===== src/rtl/fb_pixel_writer.sv =====
// Framebuffer writer: each drawer plot strobe becomes one linear write; clear sweep; optional CLIP_COUNT_EN clip counter.
// Outputs are registered, so a write appears one cycle after its plot. There is no backpressure: one write per cycle, and plots are dropped outside IDLE.
module fb_pixel_writer #(
   parameter int unsigned H_RES  = 160,
   parameter int unsigned V_RES  = 120,
   parameter int unsigned ADDR_W = 15
) (
   input  logic              clk,
   input  logic              rst,
   input  logic [7:0]        in_x,
   input  logic [6:0]        in_y,
   input  logic [2:0]        in_colour,
   input  logic              in_plot,
   input  logic              clear_start,
   input  logic [2:0]        clear_colour,
   output logic              clear_done,
   output logic              busy,
   output logic [ADDR_W-1:0] fb_addr,
   output logic [2:0]        fb_data,
   output logic              fb_we
`ifdef CLIP_COUNT_EN
   ,
   output logic [15:0]       clip_count
`endif
);

   typedef enum logic [1:0] {IDLE, CLEAR, DONE} state_t;

   localparam int unsigned TOTAL = H_RES * V_RES;
   localparam int unsigned AW1   = ADDR_W + 1;

   state_t            state_q, state_d;
   logic [ADDR_W-1:0] cnt_q, cnt_d;
   logic [2:0]        colour_q, colour_d;
   logic [ADDR_W-1:0] fb_addr_q, fb_addr_d;
   logic [2:0]        fb_data_q, fb_data_d;
   logic              fb_we_q, fb_we_d;
   logic              busy_q, busy_d;
   logic              done_q, done_d;
   logic [ADDR_W:0]   lin_addr;
   logic              on_screen;
   logic              last_wr;

   // One spare bit keeps an off-screen product from wrapping onto a valid address.
   assign lin_addr  = AW1'(in_y) * AW1'(H_RES) + AW1'(in_x);
   assign on_screen = (32'(in_x) < H_RES) && (32'(in_y) < V_RES) && (32'(lin_addr) < TOTAL);
   assign last_wr   = (cnt_q == ADDR_W'(TOTAL - 1));

   always_ff @(posedge clk or posedge rst) begin
      if (rst) state_q <= IDLE;
      else     state_q <= state_d;
   end

   always_comb begin
      state_d = state_q;
      case (state_q)
         IDLE:    if (clear_start) state_d = CLEAR;
         CLEAR:   if (last_wr) state_d = DONE;
         DONE:    if (!clear_start) state_d = IDLE;
         default: state_d = IDLE;
      endcase
   end

   always_comb begin
      fb_we_d   = 1'b0;
      fb_addr_d = fb_addr_q;
      fb_data_d = fb_data_q;
      busy_d    = 1'b0;
      done_d    = 1'b0;
      cnt_d     = cnt_q;
      colour_d  = colour_q;
      case (state_q)
         IDLE: begin
            cnt_d = '0;
            if (clear_start) begin
               colour_d = clear_colour;
            end else if (in_plot && on_screen) begin
               fb_we_d   = 1'b1;
               fb_addr_d = lin_addr[ADDR_W-1:0];
               fb_data_d = in_colour;
            end
         end
         CLEAR: begin
            fb_we_d   = 1'b1;
            fb_addr_d = cnt_q;
            fb_data_d = colour_q;
            busy_d    = 1'b1;
            cnt_d     = cnt_q + ADDR_W'(1);
         end
         DONE:    done_d = clear_start;
         default: ;
      endcase
   end

   always_ff @(posedge clk or posedge rst) begin
      if (rst) begin
         cnt_q     <= '0;
         colour_q  <= '0;
         fb_addr_q <= '0;
         fb_data_q <= '0;
         fb_we_q   <= 1'b0;
         busy_q    <= 1'b0;
         done_q    <= 1'b0;
      end else begin
         cnt_q     <= cnt_d;
         colour_q  <= colour_d;
         fb_addr_q <= fb_addr_d;
         fb_data_q <= fb_data_d;
         fb_we_q   <= fb_we_d;
         busy_q    <= busy_d;
         done_q    <= done_d;
      end
   end

   assign fb_addr    = fb_addr_q;
   assign fb_data    = fb_data_q;
   assign fb_we      = fb_we_q;
   assign busy       = busy_q;
   assign clear_done = done_q;

`ifdef CLIP_COUNT_EN
   logic        clip_inc;
   logic [15:0] clip_q;

   assign clip_inc = (state_q == IDLE) && !clear_start && in_plot && !on_screen;

   always_ff @(posedge clk or posedge rst) begin
      if (rst)                               clip_q <= '0;
      else if (clip_inc && clip_q != 16'hFFFF) clip_q <= clip_q + 16'd1;
   end

   assign clip_count = clip_q;
`endif

endmodule

===== config.mk =====
export PLATFORM = asap7
export DESIGN_NAME = fb_pixel_writer
export DESIGN_NICKNAME = d
export VERILOG_FILES = /design/src/rtl/fb_pixel_writer.sv
export SDC_FILE = /design/constraint.sdc
export NUM_CORES = 1
export LEC_CHECK = 0
export ABC_AREA = 1
export BUFFER_PORTS_ARGS = -buffer_cell BUFx2_ASAP7_75t_R
export CAP_MARGIN = 25
export CORE_MARGIN = 0.75
export CORE_UTILIZATION = 35
export CORNER = WC
export CTS_BUF_LIST = BUFx4_ASAP7_75t_R BUFx8_ASAP7_75t_R BUFx16f_ASAP7_75t_R
export CTS_CLUSTER_SIZE = 20
export DETAILED_ROUTE_END_ITERATION = 10
export RECOVER_POWER = 50
export SKIP_CTS_REPAIR_TIMING = 1
export SYNTH_ARGS = -nofsm -noshare
export SYNTH_HDL_FRONTEND = slang
export SYNTH_SLANG_ARGS = --single-unit

===== constraint.sdc =====
# times in ps, capacitances in fF
create_clock -name clk -period 900 [get_ports clk]
set_input_delay 90 -clock clk [delete_from_list [all_inputs] [get_ports clk]]
set_output_delay 90 -clock clk [all_outputs]
set_load 1 [all_outputs]

Word level (Yosys, flattened, before mapping)
Index checks and enable logic that the tools add are counted.
Widths: inputs -> output; s select.
{ "word_totals": {"out_inout_bits": 21, "word_cells": 46, "regBits": 41, "inputBits": 25} }
{ "op_classes": {"eq_ne": 8, "order_cmp": 3, "n_mux": 16, "mul": 1, "n_reduce_logical": 8, "n_addsub": 2} }
{ "ops": {"columns": ["cell", "n"], "rows": [
  ["$pmux 15 s2", 2],
  ["$mux 15", 2],
  ["$add 15x8->16", 1],
  ["$lt 16x15->1 const B", 1],
  ["$add 15x1->15 const B", 1],
  ["$eq 15x15->1 const B", 1],
  ["$mul 7x3->10 const B", 1],
  ["$ne 2x2->1 const B", 5],
  ["$lt 8x8->1 const B", 1],
  ["$lt 7x7->1 const B", 1],
  ["$mux 2", 3],
  ["$mux 3", 2],
  ["$pmux 2 s3", 1],
  ["$pmux 3 s2", 1],
  ["$reduce_and 3->1", 2],
  ["$mux 1", 4],
  ["$logic_and 1x1->1", 3],
  ["$eq 2x1->1 const B", 1],
  ["$eq 2x2->1 const B", 1],
  ["$logic_not 2->1", 1],
  ["$pmux 1 s2", 1],
  ["$reduce_and 2->1", 1],
  ["$reduce_bool 2->1", 1]
]} }

Logic depth before layout (Yosys ltp)
Gate-level depths: netlist of the first run.
{ "logic_depth": {"word_depth": 8, "depth_mapped": 12, "mapped_depth_nobuf": 12} }

Worst setup path before layout of the first run
No wires, ideal clock.
{ "synth_timing": {"kind": "input -> register", "startpoint": "input in_y[2]", "endpoint": "register fb_addr_q[13], in the netlist fb_addr[13]", "arrival_time_ps": 506.7, "path_stages": 11, "n_path_buf": 0, "path_slack_ps": 358.4, "t_required_ps": 865.1, "setup_time_ps": 34.9, "cell_sequence": "AND2x4 -> FAx1 -> AO21x1 -> AO21x1 -> NOR2x2 -> NAND2x2 -> NOR2x2 -> AND2x4 -> FAx1 -> OAI22x1 -> AO21x1"} }
{ "synth_between": {"elab_chain_len": 7, "elab_cells_between_ends": 12} }
{ "synth_lines": {"columns": ["element", "line", "source"], "rows": [
  ["start: declaration", "11", "input logic [6:0] in_y,"],
  ["$mul 7x3->10", "45", "assign lin_addr = AW1'(in_y) * AW1'(H_RES) + AW1'(in_x);"],
  ["$add 15x8->16", "45", null],
  ["$lt 16x15->1", "46", "assign on_screen = (32'(in_x) < H_RES) && (32'(in_y) < V_RES) && (32'(lin_addr) < TOTAL);"],
  ["$logic_and 1x1->1", "46", null],
  ["$logic_and 1x1->1", "77", "end else if (in_plot && on_screen) begin"],
  ["$ne 2x2->1 (no line)", null, null],
  ["$reduce_and 3->1 (no line)", null, null],
  ["end signal: assignment", "107", "fb_addr_q <= fb_addr_d;"],
  ["end: declaration", "35", "logic [ADDR_W-1:0] fb_addr_q, fb_addr_d;"]
]} }
Parallel ways exist; a longest one is shown, timed or not. The select of a mux whose other input is x is not followed.
A chain may end at the register's enable or synchronous reset.

Worst setup path after layout of the first run
{ "layout_timing": {"startpoint": "register state_q[1]", "endpoint": "register fb_addr_q[11], in the netlist fb_addr[11]"} }
{ "layout_between": {"elab_chain_len": 3, "elab_cells_between_ends": 7} }
{ "layout_lines": {"columns": ["element", "line", "source"], "rows": [
  ["start: declaration", "32", "state_t state_q, state_d;"],
  ["start signal: assignment", "51", "else state_q <= state_d;"],
  ["$logic_not 2->1 or $eq 2x1->1 (tied branches)", "72", "case (state_q)"],
  ["$ne 2x2->1 (no line) or $reduce_bool 2->1 (tied branches)", null, null],
  ["$reduce_and 3->1 (no line)", null, null]
]} }
Parallel ways exist; a longest one is shown, timed or not.

==> impl_metrics.ini, run 1 <==
[run_status]
outcome = finished, final reports clean

[routing]
wl_m3_um = 328
vias_per_cell = 5.93
vias = 2542
remaining_drc_errors = 0
wl_m4_um = 57
drt_iter0_drc = 89
drt_wl_total_um = 692
wl_m2_um = 295
detail-route-antenna-nets = 0
wl_per_cell_um = 1.61
dr.pass1.iters = 2

[synthesis]
synth-seq-cells = 41
ys_seq_area_share_pct = 41.3
yosys_warnings = 1
synth_top_area_share_pct = 41.3
syn_area_per_cell_um2 = 0.139
netlist_instances = 271
syn_area_um2 = 37.6
synthTopCellsByArea = DFFASRHQNx1 (41%), INVx1 (6.4%), OAI21x1 (5.0%)
synth_area_leader_cell = DFFASRHQNx1
synthDistinctLibCells = 37

[setup_path]
crit_top_cell = INVx1
max_stage_delay_ps = 172
crit_slowest_cell = DFFASRHQNx1
critPathCapture = fb_addr[11]$_DFFE_PP0P_
cpLargestDelayFamily = buffers and inverters
required_ps = 954
path_buf_inv = 3
rr_worst_depth = 7
crit_type = reg2reg
r2r-start = state_q[1]$_DFFE_PP0P_
r2r_slack_ps = 237
end_kind = flop
crit_cells = 7
r2r_end = fb_addr[11]$_DFFE_PP0P_
start_kind = flop
crit_chain = INVx2, NOR2x2, INVx1, AND2x2, INVx1, AO21x1, OAI21x1
cp-startpoint = state_q[1]$_DFFE_PP0P_
arrival_ps = 717
critPathMaxFanout = 22

[sta]
rsz0062_at_grt = false
period_minus_slack_ps = 663
slew_headroom_pct = 26.6
setup_viol = 0
drv_slew = 0
tns_ps = 0
min_period_over_period_pct = 73.6
worst_pin_slew_ps = 235
hold_viol_final = 0
max_freq_mhz = 1510
finalClockSkew_ps = 5.87

[layout]
nets = 381
design_area_um2 = 44.8
n_antenna_cell = 0
layout-drive-gt1-share_pct = 28.3
area_growth_pct = 19.1

[global_route]
grt_pass1_wl_mm = 1.15
grt-ovfl-total = 0
grt_max_degree = 25
track_usage_pct = 6.37
grt_pass1_vias = 2416

[power]
p_leak_nw = 425
p_clk_share_pct = 21.3
power.share.sequential_pct = 40.6
ir_worst_vdd_mv = 1.12
p_sw_w = 0.0000402
power_density_nw_per_um2 = 2550
p_int_w = 0.0000738
swShare_pct = 35.1
p_comb_share_pct = 38.2

[clock_network]
numCtsBuffers = 5
cts_sinks = 41
clk_latency_ps = 82
clock_path_buffers = 2
cts_max_level = 2
path_clk_slew_ps = 40
clock-root-buffer = BUFx4
cts_tree = done

[floorplan]
ios = 46
initial_utilization_pct = 35.6
die_x_um = 11.9
fp-row-count = 38
die_height_um = 11.9
die_area_um2 = 141
fp.coreArea_um2 = 106

[placement]
dpl-instance-area_um2 = 44.1
place_congestion = 0.552
dp_hpwl_um = 555
port_buffers = 45

[flow_run]
cap_violations = 0

[min_path]
hold_path_depth = 2
min_path_type = in2reg
cells in the final DEF (no fill, tap or decap), types with 2 or more instances in the layout:
cell / n
AOI22x1: 4
AO32x1: 5
AND2x4: 2
AO22x1: 4
OAI22x1: 2
FAx1: 4
OR3x1: 2
DFFASRHQNx1: 41
INVx1: 55
TIEHIx1: 41
XOR2x1: 2
AOI21x1: 2
NOR3x1: 2
AND2x2: 11
OAI21x1: 16
NOR2x2: 4
AO221x1: 11
NAND2x1: 21
INVx2: 4
AO21x1: 14
OA21x2: 3
BUFx4: 5
XOR2x2: 10
BUFx2: 46
NOR2x1: 11
AND3x1: 13
XNOR2x2: 4
NAND2x2: 2
power groups by stage:
stage	Clock [W]	Sequential, W	Combinational (W)
6_report	0.0000243	0.0000464	0.0000437
5_1_grt	0.0000259	0.0000469	0.0000468
4_1_cts	0.0000246	0.0000465	0.0000442
3_5_place_dp	0	0.0000475	0.0000441
3_3_place_gp	0	0.0000476	0.0000438
2_1_floorplan	0	0.0000470	0.0000361
per-stage QoR:
stage               instances  hold slack, ps  util [%]  worst slack, ps   power, W
finish                    429            35.8      42.4              237   0.000115
global route              429            32.4      42.4              202   0.000120
CTS                       429            29.5      42.4              236   0.000115
floorplan                 311            82.6         -              358  0.0000831
detailed placement        421            86.2      41.7              240  0.0000916
global placement          421            88.8      41.7              260  0.0000914
layer usage:
| layer | part of all wire (%) | global-route usage (%) |
|---|---|---|
| M2 | 43 | 15.7 |
| M3 | 47 | 12.3 |
| M4 | 8.2 | 2.07 |
| M5 | 1.7 | 1.21 |
| M6 | 0 | 0 |
| M7 | 0 | 0 |
cell families (layout without fill, tap and decap cells):
family,count (synthesis),after routing,share of synthesized area (%)
AND/OR/NAND/NOR,74,74,19.8
buffers and inverters,71,113,9.38
AO/OA/AOI/OAI,62,62,19.5
flip-flops,41,41,41.3
XOR/XNOR,17,17,7.36
adder cells (fa/ha/maj),5,5,2.52
other,1,41,0.116
worst min-delay path by stage:
stage | start | to | slack [ps]
finish | clear_colour[1] | colour_q[1]$_DFFE_PP0P_ | 36
detailed placement | cnt_q[10]$_DFFE_PP0P_ | cnt_q[10]$_DFFE_PP0P_ | 86
global route | clear_colour[1] | colour_q[1]$_DFFE_PP0P_ | 32
global placement | cnt_q[10]$_DFFE_PP0P_ | cnt_q[10]$_DFFE_PP0P_ | 89
CTS | rst | cnt_q[2]$_DFFE_PP0P_ | 30
floorplan | cnt_q[10]$_DFFE_PP0P_ | cnt_q[10]$_DFFE_PP0P_ | 83
synth_stat cells:
master	instances
NOR2x1	11
OR5x1	1
DFFASRHQNx1	41
OAI21x1	16
AO32x1	5
AND3x2	1
XNOR2x2	4
TIEHIx1	1
NAND3x2	1
AND3x4	1
XOR2x2	10
AO221x1	11
OR4x1	1
OR3x1	2
AOI21x1	2
INVx1	55
XNOR2x1	1
BUFx3	1
AO22x1	4
NAND2x1	21
OA21x2	3
OA211x2	1
MAJx2	1
AND2x2	11
AND2x4	2
BUFx2	11
AOI22x1	4
OR2x2	1
INVx2	4
FAx1	4
XOR2x1	2
NOR3x1	2
OAI22x1	2
NAND2x2	2
AO21x1	14
AND3x1	13
NOR2x2	4
worst reg2reg max path, stage delays in order, from the launching register on:
cell         delay, ps
DFFASRHQNx1        172
INVx2               93
NOR2x2              96
INVx1               82
AND2x2              78
INVx1               52
AO21x1              45
OAI21x1             18
final cells by class:
class	instances	area (µm²)
Fill cell	542	61.0
Multi-Input combinational cell	158	18.5
Sequential cell	41	15.5
Timing Repair Buffer	46	3.35
Inverter	59	2.64
Tap cell	76	2.22
Tie cell	41	1.79
Clock buffer	5	0.510
Clock inverter	3	0.262
flip-flops by register name (all words and copies together) (netlist names):
signal / cells
fb_data: 3
cnt_q: 15
fb_addr: 15
clear_done: 1
busy: 1
fb_we: 1
state_q: 2
colour_q: 3
Note: power is estimated with default switching activity, not from simulation.
==> run 2, diff against run 1 <==
==> constraint.sdc (replaced) <==
# times in ps, capacitances in fF
create_clock -name clk -period 570 [get_ports clk]
set_input_delay 57 -clock clk [delete_from_list [all_inputs] [get_ports clk]]
set_output_delay 57 -clock clk [all_outputs]
set_load 1 [all_outputs]
==> impl_metrics.ini, run 2 (same netlist as run 1, synthesis figures left out) <==
[setup_path]
max_stage_delay_ps = 142
critPathMaxFanout = 15
crit_top_cell = INVx1
crit_chain = INVx2, NOR2x2, INVx1, AND2x2, INVx1, AO21x1, OAI21x1
required_ps = 621
crit_slowest_cell = DFFASRHQNx1
r2r-start = state_q[1]$_DFFE_PP0P_
end_kind = flop
cp-startpoint = state_q[1]$_DFFE_PP0P_
start_kind = flop
arrival_ps = 526
crit_type = reg2reg

[flow_run]
cap_violations = 0

[clock_network]
cts_max_level = 2
clock-root-buffer = BUFx4
cts_sinks = 41
numCtsBuffers = 5
clock_path_buffers = 2
path_clk_slew_ps = 37
cts_tree = done
clk_latency_ps = 81

[power]
ir_worst_vdd_mv = 1.64
power_density_nw_per_um2 = 4030
p_leak_nw = 436
power_w = 0.000183

[routing]
drt_wl_total_um = 681
remaining_drc_errors = 0
drt_iter0_drc = 49
wl_m2_um = 290
vias_per_cell = 5.82
wl_m3_um = 321
wl_m4_um = 54
vias = 2538
dr.pass1.iters = 4
wl_per_cell_um = 1.56
detail-route-antenna-nets = 0

[sta]
tns_ps = 0
min_period_over_period_pct = 83.3
max_freq_mhz = 2110
rsz0062_at_grt = false
drv_slew = 32
setup_viol = 0
worst_pin_slew_ps = 415
slew_headroom_pct = -29.6
hold_viol_final = 0
worst_hold_slack_ps = 5.94
finalClockSkew_ps = 5.39
period_minus_slack_ps = 475

[placement]
dpl-instance-area_um2 = 44.6
port_buffers = 45
dp_hpwl_um = 535
dp.cells = 428
place_congestion = 0.549

[floorplan]
die_x_um = 11.9
fp.coreArea_um2 = 106
fp-row-count = 38
ios = 46
die_area_um2 = 141
die_height_um = 11.9
initial_utilization_pct = 35.6

[global_route]
gr-usage-m2_pct = 14.9
grt-ovfl-total = 0
grt_pass1_vias = 2523
grt_pass1_wl_mm = 1.15
track_usage_pct = 6.30
grt_use_m4_pct = 2.09
busiest_layer = M2
use_m3_pct = 12.4
grt_max_degree = 32

[layout]
multi_input_area_um2 = 18.5
layout.cells.non_filler = 436
nets = 388
design_area_um2 = 45.4
layout_commonest_cell = INVx1
final_cell_mix = INVx1 (55), BUFx2 (53), DFFASRHQNx1 (41), TIEHIx1 (41), NAND2x1 (21)
seq_area_um2 = 15.5
nFillCells = 531
layout-drive-gt1-share_pct = 29.7
area_growth_pct = 20.7
n_antenna_cell = 0

[min_path]
worstHoldStart = clear_colour[2]
min_path_type = in2reg

[run_status]
violations = max-slew violations
outcome = finished with violations
==> run 2: final timing paths <==
| kind | endpoint | slack, ps | cells after the start |
|---|---|---|---|
| max | fb_addr[11]$_DFFE_PP0P_ | 95 | 7 |
| min | colour_q[2]$_DFFE_PP0P_ | 6 | 2 |
| max reg2reg | fb_addr[11]$_DFFE_PP0P_ | 95 | 7 |
| min reg2reg | cnt_q[10]$_DFFE_PP0P_ | 86 | 1 |
| max in group asynchronous | fb_addr[6]$_DFFE_PP0P_ | 296 | 3 |
| min in group asynchronous | fb_addr[2]$_DFFE_PP0P_ | 84 | 2 |
==> run 2: area by class of cell <==
| class | instances | share of cell area [%] |
|---|---|---|
| Multi-Input combinational cell | 158 | 40.8 |
| Timing Repair Buffer | 53 | 8.51 |
| Tie cell | 41 | 3.95 |
| Clock buffer | 6 | 1.51 |
| Inverter | 59 | 5.81 |
| Tap cell | 76 | 4.88 |
| Clock inverter | 2 | 0.353 |
| Sequential cell | 41 | 34.2 |
==> run 2: stage by stage <==
stage                     util [%]  worst slack (ps)
after floorplan                  -              61.4
after global placement        42.1              16.6
after detailed placement      42.1              6.63
after CTS                     42.9              91.1
after global routing          42.9              68.8
final                         42.9              95.4
==> run 2: where the power goes <==
| part | switching [W] | total [W] | internal (W) | leakage, nW |
|---|---|---|---|---|
| logic | 0.0000335 | 0.0000693 | 0.0000354 | 335 |
| clock network | 0.0000222 | 0.0000406 | 0.0000183 | 14.0 |
| registers | 0.00000607 | 0.0000733 | 0.0000672 | 87.0 |
| total | 0.0000618 | 0.000183 | 0.000121 | 436 |
==> run 2: critical path, delay by kind of cell, from the launching register on <==
family / cells / cell delay (ps)
flops: 1 / 142
buf+inv: 3 / 139
simple gates: 2 / 98
compound gates: 2 / 64
==> run 2: routing by layer <==
layer / share of wire (%) / vias up
M3: 47 / 107
M6: 0 / 0
M4: 7.9 / 22
M7: 0 / -
M1: - / 992
M5: 2.1 / 0
M2: 43 / 1417
